[src/rtl/csr_pkg.sv]
// Shared CSR addresses, interrupt cause codes, mstatus bit positions and the
// trap sequencer state type used by trap_ctrl and trap_irq_arb.
package csr_pkg;

   localparam int unsigned CSR_AW  = 12;
   localparam int unsigned CAUSE_W = 4;

   localparam logic [CSR_AW-1:0] CSR_MSTATUS = 12'h300;
   localparam logic [CSR_AW-1:0] CSR_MIE     = 12'h304;
   localparam logic [CSR_AW-1:0] CSR_MTVEC   = 12'h305;
   localparam logic [CSR_AW-1:0] CSR_MEPC    = 12'h341;
   localparam logic [CSR_AW-1:0] CSR_MCAUSE  = 12'h342;
   localparam logic [CSR_AW-1:0] CSR_MIP     = 12'h344;

   localparam logic [CAUSE_W-1:0] CAUSE_MSI = 4'd3;
   localparam logic [CAUSE_W-1:0] CAUSE_MTI = 4'd7;
   localparam logic [CAUSE_W-1:0] CAUSE_MEI = 4'd11;

   localparam int unsigned MSTATUS_MIE  = 3;
   localparam int unsigned MSTATUS_MPIE = 7;

   typedef enum logic [2:0] {
      ST_IDLE       = 3'd0,
      ST_EPC        = 3'd1,
      ST_CAUSE      = 3'd2,
      ST_STATUS     = 3'd3,
      ST_REDIR      = 3'd4,
      ST_MRET       = 3'd5,
      ST_MRET_REDIR = 3'd6
   } trap_state_e;

endpackage

[src/rtl/trap_irq_arb.sv]
// Interrupt source front end: synchronizes irq_ext, masks the three levels
// with mie and picks the winning cause (ext > sw > timer).
module trap_irq_arb
   import csr_pkg::*;
#(
   parameter int unsigned XLEN        = 32,
   parameter int unsigned SYNC_STAGES = 2
) (
   input  logic               clk,
   input  logic               rst,
   input  logic               irq_sw,
   input  logic               irq_timer,
   input  logic               irq_ext,
   input  logic [XLEN-1:0]    csr_mie,
   output logic               any_pend,
   output logic [CAUSE_W-1:0] cause,
   output logic [XLEN-1:0]    mip
);

   logic [SYNC_STAGES-1:0] r_ext_sync;
   logic                   w_ext;
   logic                   w_pend_sw;
   logic                   w_pend_timer;
   logic                   w_pend_ext;
   logic                   w_unused;

   // external source is asynchronous to clk
   always_ff @(posedge clk or negedge rst) begin
      if (!rst) begin
         r_ext_sync <= '0;
      end else begin
         r_ext_sync <= {r_ext_sync[SYNC_STAGES-2:0], irq_ext};
      end
   end

   assign w_ext        = r_ext_sync[SYNC_STAGES-1];
   assign w_pend_sw    = irq_sw    & csr_mie[CAUSE_MSI];
   assign w_pend_timer = irq_timer & csr_mie[CAUSE_MTI];
   assign w_pend_ext   = w_ext     & csr_mie[CAUSE_MEI];
   assign any_pend     = w_pend_sw | w_pend_timer | w_pend_ext;

   always_comb begin
      cause = '0;
      if (w_pend_ext) begin
         cause = CAUSE_MEI;
      end else if (w_pend_sw) begin
         cause = CAUSE_MSI;
      end else if (w_pend_timer) begin
         cause = CAUSE_MTI;
      end
   end

   // mip reports raw (unmasked) levels
   always_comb begin
      mip            = '0;
      mip[CAUSE_MSI] = irq_sw;
      mip[CAUSE_MTI] = irq_timer;
      mip[CAUSE_MEI] = w_ext;
   end

   assign w_unused = ^{csr_mie[XLEN-1:12], csr_mie[10:8], csr_mie[6:4], csr_mie[2:0]};

endmodule

[src/rtl/trap_ctrl.sv]
// Machine-mode trap sequencer: arbitrates interrupts against MRET and drives
// the CSR write port and fetch redirect. Define TRAP_CTRL_VECTORED_EN to
// honour mtvec vectored mode for interrupts.
module trap_ctrl
   import csr_pkg::*;
#(
   parameter int unsigned XLEN        = 32,
   parameter int unsigned SYNC_STAGES = 2
) (
   input  logic              clk,
   input  logic              rst,
   input  logic              irq_sw,
   input  logic              irq_timer,
   input  logic              irq_ext,
   input  logic [XLEN-1:0]   csr_mstatus,
   input  logic [XLEN-1:0]   csr_mie,
   input  logic [XLEN-1:0]   csr_mtvec,
   input  logic [XLEN-1:0]   csr_mepc,
   input  logic [XLEN-1:0]   pc_i,
   input  logic              pc_valid,
   input  logic              stall,
   input  logic              is_mret,
   output logic [XLEN-1:0]   mip_o,
   output logic              csr_we,
   output logic [CSR_AW-1:0] csr_waddr,
   output logic [XLEN-1:0]   csr_wdata,
   output logic              flush,
   output logic              busy,
   output logic              redirect_valid,
   output logic [XLEN-1:0]   redirect_pc
);

   trap_state_e        r_state;
   trap_state_e        w_next;
   logic [CAUSE_W-1:0] r_cause;
   logic [XLEN-1:0]    r_mstatus;

   logic               r_csr_we;
   logic [CSR_AW-1:0]  r_csr_waddr;
   logic [XLEN-1:0]    r_csr_wdata;
   logic               r_flush;
   logic               r_busy;
   logic               r_redir_valid;
   logic [XLEN-1:0]    r_redir_pc;
   logic [XLEN-1:0]    r_mip;

   logic               w_any_pend;
   logic [CAUSE_W-1:0] w_cause;
   logic [XLEN-1:0]    w_mip;
   logic               w_take_irq;
   logic               w_mret_go;
   logic               w_latch;
   logic               w_csr_we;
   logic [CSR_AW-1:0]  w_csr_waddr;
   logic [XLEN-1:0]    w_csr_wdata;
   logic               w_flush;
   logic               w_redir_valid;
   logic [XLEN-1:0]    w_redir_pc;
   logic [XLEN-1:0]    w_trap_base;
   logic [XLEN-1:0]    w_trap_target;
   logic [XLEN-1:0]    w_trap_status;
   logic [XLEN-1:0]    w_mret_status;
   logic               w_unused;

   trap_irq_arb #(
      .XLEN        (XLEN),
      .SYNC_STAGES (SYNC_STAGES)
   ) u_arb (
      .clk       (clk),
      .rst       (rst),
      .irq_sw    (irq_sw),
      .irq_timer (irq_timer),
      .irq_ext   (irq_ext),
      .csr_mie   (csr_mie),
      .any_pend  (w_any_pend),
      .cause     (w_cause),
      .mip       (w_mip)
   );

   assign w_take_irq = w_any_pend & csr_mstatus[MSTATUS_MIE] & pc_valid & ~stall
                     & (r_state == ST_IDLE);
   assign w_mret_go  = is_mret & ~stall & (r_state == ST_IDLE);

   // mstatus images written on trap entry and on MRET
   always_comb begin
      w_trap_status               = r_mstatus;
      w_trap_status[MSTATUS_MPIE] = r_mstatus[MSTATUS_MIE];
      w_trap_status[MSTATUS_MIE]  = 1'b0;
      w_mret_status               = csr_mstatus;
      w_mret_status[MSTATUS_MIE]  = csr_mstatus[MSTATUS_MPIE];
      w_mret_status[MSTATUS_MPIE] = 1'b1;
   end

   assign w_trap_base = {csr_mtvec[XLEN-1:2], 2'b00};

`ifdef TRAP_CTRL_VECTORED_EN
   // every trap here is an interrupt, so vectored mode always applies
   assign w_trap_target = (csr_mtvec[1:0] == 2'b01)
                        ? w_trap_base + (XLEN'(r_cause) << 2)
                        : w_trap_base;
`else
   assign w_trap_target = w_trap_base;
`endif

   // next state plus the output image of that state, registered below
   always_comb begin
      w_next        = r_state;
      w_latch       = 1'b0;
      w_csr_we      = 1'b0;
      w_csr_waddr   = '0;
      w_csr_wdata   = '0;
      w_flush       = 1'b0;
      w_redir_valid = 1'b0;
      w_redir_pc    = '0;
      case (r_state)
         ST_IDLE: begin
            if (w_mret_go) begin
               w_next      = ST_MRET;
               w_csr_we    = 1'b1;
               w_csr_waddr = CSR_MSTATUS;
               w_csr_wdata = w_mret_status;
               w_flush     = 1'b1;
            end else if (w_take_irq) begin
               w_next      = ST_EPC;
               w_latch     = 1'b1;
               w_csr_we    = 1'b1;
               w_csr_waddr = CSR_MEPC;
               w_csr_wdata = pc_i;
               w_flush     = 1'b1;
            end
         end
         ST_EPC: begin
            w_next      = ST_CAUSE;
            w_csr_we    = 1'b1;
            w_csr_waddr = CSR_MCAUSE;
            w_csr_wdata = {1'b1, (XLEN-1)'(r_cause)};
         end
         ST_CAUSE: begin
            w_next      = ST_STATUS;
            w_csr_we    = 1'b1;
            w_csr_waddr = CSR_MSTATUS;
            w_csr_wdata = w_trap_status;
         end
         ST_STATUS: begin
            w_next        = ST_REDIR;
            w_redir_valid = 1'b1;
            w_redir_pc    = w_trap_target;
         end
         ST_REDIR: begin
            w_next = ST_IDLE;
         end
         ST_MRET: begin
            w_next        = ST_MRET_REDIR;
            w_redir_valid = 1'b1;
            w_redir_pc    = {csr_mepc[XLEN-1:2], 2'b00};
         end
         ST_MRET_REDIR: begin
            w_next = ST_IDLE;
         end
         default: begin
            w_next = ST_IDLE;
         end
      endcase
   end

   always_ff @(posedge clk or negedge rst) begin
      if (!rst) begin
         r_state       <= ST_IDLE;
         r_cause       <= '0;
         r_mstatus     <= '0;
         r_csr_we      <= 1'b0;
         r_csr_waddr   <= '0;
         r_csr_wdata   <= '0;
         r_flush       <= 1'b0;
         r_busy        <= 1'b0;
         r_redir_valid <= 1'b0;
         r_redir_pc    <= '0;
         r_mip         <= '0;
      end else begin
         r_state <= w_next;
         if (w_latch) begin
            r_cause   <= w_cause;
            r_mstatus <= csr_mstatus;
         end
         r_csr_we      <= w_csr_we;
         r_csr_waddr   <= w_csr_waddr;
         r_csr_wdata   <= w_csr_wdata;
         r_flush       <= w_flush;
         r_busy        <= (w_next != ST_IDLE);
         r_redir_valid <= w_redir_valid;
         r_redir_pc    <= w_redir_pc;
         r_mip         <= w_mip;
      end
   end

   assign mip_o          = r_mip;
   assign csr_we         = r_csr_we;
   assign csr_waddr      = r_csr_waddr;
   assign csr_wdata      = r_csr_wdata;
   assign flush          = r_flush;
   assign busy           = r_busy;
   assign redirect_valid = r_redir_valid;
   assign redirect_pc    = r_redir_pc;

   assign w_unused = ^{csr_mepc[1:0], csr_mtvec[1:0]};

endmodule

[config.mk]
export PLATFORM = ihp-sg13g2
export DESIGN_NAME = trap_ctrl
export DESIGN_NICKNAME = d
export VERILOG_FILES = /design/src/rtl/csr_pkg.sv /design/src/rtl/trap_irq_arb.sv /design/src/rtl/trap_ctrl.sv
export SDC_FILE = /design/constraint.sdc
export NUM_CORES = 1
export LEC_CHECK = 0
export ABC_AREA = 1
export ABC_CLOCK_PERIOD_IN_PS = 1100
export BUFFER_PORTS_ARGS = -buffer_cell sg13g2_buf_2
export CAP_MARGIN = 10
export CORE_UTILIZATION = 46
export DETAILED_ROUTE_END_ITERATION = 8
export PLACE_DENSITY = 0.82
export REMOVE_ABC_BUFFERS = 1
export SLEW_MARGIN = 25
export SYNTH_ARGS = -nofsm -noshare
export SYNTH_HDL_FRONTEND = slang
export SYNTH_SLANG_ARGS = --single-unit
[constraint.sdc]
create_clock -name clk -period 1.1 [get_ports clk]
set_input_delay 0.165 -clock clk [delete_from_list [all_inputs] [get_ports clk]]
set_output_delay 0.165 -clock clk [all_outputs]
set_load 0.005 [all_outputs]
==> results of run 1 <==
## through the flow
step | area (um^2) | utilization (%) | setup TNS, ns | hold WS [ns]
finish | 12700 | 71.4 | -0.0142 | 0.0179
global route | 12700 | 71.4 | -1.86 | -0.00550
CTS | 12300 | 68.9 | 0 | 0.0000308
detailed placement | 10700 | 60.2 | -0.682 | 0.187
global placement | 10700 | 60.2 | 0 | 0.185
floorplan | 8210 | - | -88.36 | 0.184
## report_power, final
| part | switching, uW | total [uW] | internal [uW] |
|---|---|---|---|
| clock | 913 | 2010 | 1100 |
| sequential | 306 | 7450 | 7150 |
| combinational | 1260 | 2440 | 1180 |
## layout make-up
| type | count | area (um^2) |
|---|---|---|
| tie | 38 | 276 |
| timing repair buffer | 371 | 4120 |
| clock inverter | 1 | 5.44 |
| sequential | 111 | 5440 |
| clock buffer | 17 | 392 |
| fill | 707 | 5100 |
| inverter | 98 | 537 |
| multi-input combinational | 225 | 1980 |
## worst paths after layout
path                                  endpoint  cells past startpoint  slack [ns]
min in group asynchronous        csr_wdata[19]                      1        0.12
max reg2reg                      csr_wdata[24]                      8       -0.01
min                              r_mstatus[20]                      3        0.02
max in group asynchronous      redirect_pc[12]                      3        0.59
max                              csr_wdata[24]                      8       -0.01
min reg2reg                u_arb.r_ext_sync[1]                      0        0.20
## timing repair
action,4_1_cts,5_1_grt
endpoints found under the hold margin,51,17
gates resized for setup,6,20
hold buffers,69,18
pin swaps,1,14
setup buffers,2,9
endpoints found under the setup margin,34,70
gates cloned,0,0
## routing by layer
| metal | track usage (%) | wire length [um] |
|---|---|---|
| Metal2 | 27.0 | 12800 |
| Metal3 | 15.6 | 10300 |
| Metal4 | 0.770 | 1540 |
| Metal5 | 0 | 0 |
## cells in the final DEF (no fill, tap or decap)
cell type,count
nand3b_1,1
dfrbpq_2,3
a21oi_1,7
buf_4,9
inv_1,97
nor2_1,2
buf_1,45
dfrbpq_1,108
tielo,38
buf_2,220
a22oi_1,28
buf_8,27
nand4_1,1
nand2b_1,3
nor2_2,4
nand2b_2,1
o21ai_1,94
inv_2,2
dlygate4sd3_1,87
nand2_1,76
nand2_2,4
nand3_1,4
## cell families after synthesis
group	count (synthesis)	synth area share, %
AOI/OAI and AO/OA	129	14.5
other	1	0.0860
DFF	111	64.5
and+or+nand+nor	96	8.82
buffers and inverters	159	12.2
## Yosys cell counts (all sizes together)
library cell	count	area, um^2
buf	61	492
nand3b	1	12.7
inv	98	535
nand3	4	36.3
dfrbpq	111	5440
nor2	6	58.1
a21oi	7	63.5
nand2	80	584
nand2b	4	41.7
o21ai	94	853
nand4	1	10.9
tielo	1	7.26
a22oi	28	304
## worst min-delay path, stage by stage
cell and delay [ns]:
buf_2 0.06, inv_1 0.03, o21ai_1 0.05
## sequential cells by signal, summed over array words and instances (netlist names)
name,cells
redirect_pc,30
r_state,3
busy,1
u_arb.r_ext_sync,2
r_cause,3
r_mstatus,31
flush,1
redirect_valid,1
csr_waddr,4
mip_o,3
csr_wdata,32
==> flow_metrics.tcl, run 1 <==
set metrics [dict create \
    outcome "complete, but fails checks" \
    violations "max-fanout violations, negative setup slack" \
    hold_class "in2reg" \
    grt_antenna_before_repair 0 \
    leakagePower_uw 0.449 \
    ys_warn_count 1 \
    power.density_nw_per_um2 934 \
    drive_gt1_share_pct 31.4 \
    startpoint_type "flip-flop" \
    avgSynthCellArea_um2 17.0 \
    place.gp.congestion 0.615 \
    slowest_delay_ns 0.19 \
    final_antenna_net_count 0 \
    syn_to_final_growth_pct 51.1 \
    grt_max_degree 17 \
    cts_tree "done" \
    vias_per_cell 5.45 \
    die_h_um 170 \
    hold_viol_final 0 \
    drtIter0Drc 400 \
    synth_seq_cells 111 \
    tap_cells 0 \
    globalRouteTotalUtil_pct 10.5 \
    rsz0062_at_grt "true" \
    cp_top_family "simple AND/OR/NAND/NOR gates" \
    io_buffer_count 208 \
    start_util_pct 47.3 \
    num_vias 4695 \
    path_class "reg2reg" \
    synth_seq_area_share_pct 64.5 \
    route.detailed.drc 0 \
    timing.rr.start "r_state[2]" \
    clock_latency_ns 0.34 \
    setup_ws_ns -0.0142 \
    syn_inst 496 \
    clock_tree.root_cell "buf_4" \
    cp_cell_sequence "nor2_2 > nand2b_2 > nor2_2 > nand3b_1 > buf_4 > buf_8 > buf_2 > o21ai_1" \
    hold_path.startpoint "csr_mstatus[20]" \
    cap_violations 0 \
    globalRoute.totalOverflow 0 \
    htreeDepth 4 \
    numCtsBuffers 17 \
    fin_skew_ns 0.00571 \
    fin_nets 1030 \
    clk_pin_slew_ns 0.04 \
    wirelength_um 24600 \
    min_period_ns 1.11 \
    dp_cells 745 \
    final_cells 861 \
    ys_types 20 \
    drt_pass1_iterations 4 \
    arrival_ns 1.30 \
    peakVddDrop_mv 26.9 \
    timing.final.crit_share_pct 101 \
    die_x_um 170 \
    io-pin-count 280 \
    critPathRequiredTime_ns 1.29 \
    die_area_um2 29000 \
    power_uw 11900 \
    rows 35 \
    dp_hpwl_um 16100 \
    fmax_mhz 897 \
    cpMaxStageDelayCell "dfrbpq_2" \
    antenna_cells 0 \
    wire_per_inst_um 28.6 \
    preCtsSetupSlack_ns -0.0463 \
    slew_headroom_pct 90.4 \
    path_max_fanout 7 \
    cp_common_cell "nor2_2" \
    first_global_vias 4598 \
    grt_pass1_wl_um 33800 \
    setup_violations 1 \
    crit_buf_inv 3 \
    core_area_um2 17800 \
    drv_fanout 1 \
    end_kind "flip-flop" \
    syn_area_um2 8440 \
    slew_viol_final 0 \
    clock_sinks 111 \
    cts.path.max_buffers 2 \
    tightest_slew_ns 0.240 \
    cp-startpoint "r_state[2]" \
]
No activity file was read; power rests on OpenSTA's default activity.
==> inputs of run 2 (changes only) <==
Settings changed: GPL_TIMING_DRIVEN set to 0.
==> run 2 against run 1 <==
Compared with the run above:
- the run still ends with max-fanout violations, negative setup slack unresolved
- critical endpoint is now r_mstatus[13]
- die area is the same
- largest power group unchanged
- final cell count shrank 1.4%
- fmax grew 0.40%
- non-clock buffer count shrank 12
==> flow_metrics.tcl, run 2 (same netlist as run 1, synthesis figures left out) <==
set metrics [dict create \
    cap_violations 0 \
    crit_buf_inv 4 \
    timing.final.crit_share_pct 101 \
    peakVddDrop_mv 14.6 \
    start_util_pct 47.3 \
    wirelength_um 24300 \
    slew_viol_final 0 \
    antenna_cells 0 \
    fin_setup_tns_ns -0.0124 \
    slew_headroom_pct 90.4 \
    r2r_cells 9 \
    num_vias 4625 \
    drt_pass1_iterations 4 \
    gr-usage-metal3_pct 16.7 \
    grt_pass1_wl_um 34800 \
    vias_per_cell 5.45 \
    grt_antenna_before_repair 0 \
    place.gp.congestion 0.636 \
    power.density_nw_per_um2 939 \
    drtIter0Drc 253 \
    path_max_fanout 8 \
    startpoint_type "flip-flop" \
    tap_cells 0 \
    r2r_end "r_mstatus[13]" \
    post-route-cell-area_um2 12700 \
    arrival_ns 1.31 \
    hold_end "redirect_pc[4]" \
    first_global_vias 4686 \
    setup_ws_ns -0.00982 \
    hold_path.startpoint "csr_mtvec[4]" \
    clock_tree.root_cell "buf_4" \
    globalRouteTotalUtil_pct 10.8 \
    drv_fanout 1 \
    die_x_um 170 \
    fmax_mhz 901 \
    setup_violations 2 \
    hold_class "in2reg" \
    hold_viol_final 0 \
    end_kind "flip-flop" \
    dpl_cell_area_um2 10500 \
    hold-path-cell-count 3 \
    violations "max-fanout violations, negative setup slack" \
    layout_common_cells "buf_2, dfrbpq_1, inv_1" \
    grt_util_metal4_pct 0.629 \
    tightest_slew_ns 0.241 \
    htreeDepth 4 \
    grt_max_degree 17 \
    slowest_delay_ns 0.19 \
    r2r_slack_ns -0.01 \
    core_area_um2 17800 \
    outcome "complete, but fails checks" \
    cts.path.max_buffers 2 \
    fin_nets 1018 \
    rsz0062_at_grt "true" \
    timing.rr.start "r_state[2]" \
    die_area_um2 29000 \
    min_period_ns 1.11 \
    syn_to_final_growth_pct 50.4 \
    io_buffer_count 208 \
    drive_gt1_share_pct 31.8 \
    clock_latency_ns 0.33 \
    clock_sinks 111 \
    critPathRequiredTime_ns 1.30 \
    final_antenna_net_count 0 \
    die_h_um 170 \
    wire_per_inst_um 28.7 \
    clk_pin_slew_ns 0.04 \
    cpMaxStageDelayCell "dfrbpq_2" \
    leakagePower_uw 0.457 \
    fin_skew_ns 0.00413 \
    busiest_layer "Metal2" \
    grtUsagemetal2_pct 27.3 \
    route.detailed.drc 0 \
    rows 35 \
    io-pin-count 280 \
    cp_top_family "buffers and inverters" \
    numCtsBuffers 17 \
    globalRoute.totalOverflow 0 \
    cp_cell_sequence "nor2_2 > nand2b_2 > nor2_2 > nand3b_1 > buf_4 > buf_16 > buf_8 > buf_8 > o21ai_1" \
    layout_commonest_cell "buf_2" \
    largest_reg_flops 32 \
    dp_hpwl_um 16700 \
    cts_tree "done" \
    path_class "reg2reg" \
]
run 2: final cells by class:
type / instances / area [um^2]
Tie cell: 38 / 276
Inverter: 98 / 537
Sequential cell: 111 / 5440
Clock buffer: 17 / 392
Multi-Input combinational cell: 225 / 1980
Timing Repair Buffer: 359 / 4060
Fill cell: 674 / 5150
Clock inverter: 1 / 5.44
run 2: how the worst max path moves through the flow:
stage          depth (start not counted)  slack (ns)             to         from
2_1_floorplan                          5       -1.48  csr_wdata[10]   r_state[2]
6_report                               9       -0.01  r_mstatus[13]   r_state[2]
3_3_place_gp                           6       -2.35  csr_wdata[17]        stall
4_1_cts                                9       0.001  r_mstatus[21]   r_state[0]
5_1_grt                                8       -0.09  csr_wdata[17]   r_state[2]
3_5_place_dp                          10       -0.35  r_mstatus[21]  csr_mie[11]
run 2: worst min-delay path, cell delays in order:
cell and delay, ns:
buf_2 0.06, nand2_1 0.04, o21ai_1 0.04
run 2: routing by layer:
layer | vias up | share of wire [%] | wire length [um]
Metal1 | 2285 | - | -
Metal2 | 2106 | 50 | 12300
Metal3 | 234 | 43 | 10500
Metal4 | 0 | 6.4 | 1560
Metal5 | - | 0 | 0
run 2: where the power goes:
group          switching [uW]  internal (uW)
Combinational            1280           1170
Sequential                301           7150
Clock                     911           1100
run 2: repair_timing:
action	in CTS	in global routing
endpoints found under the hold margin	52	15
setup buffers	5	7
pin swaps	7	7
setup endpoints to repair	78	81
resized for setup	41	24
hold buffers	71	15
run 2: through the flow:
step | power (uW) | worst slack (ns) | cells | hold WS, ns | utilization [%]
after CTS | 11800 | 0.000958 | 828 | 0.000211 | 68.7
final | 11900 | -0.00982 | 849 | 0.00591 | 71.1
after detailed placement | 9510 | -0.346 | 736 | 0.184 | 58.9
after global placement | 9300 | -2.35 | 680 | 0.184 | 56.6
after floorplan | 8260 | -1.48 | 472 | 0.184 | -
after global routing | 12400 | -0.0864 | 849 | -0.0104 | 71.1
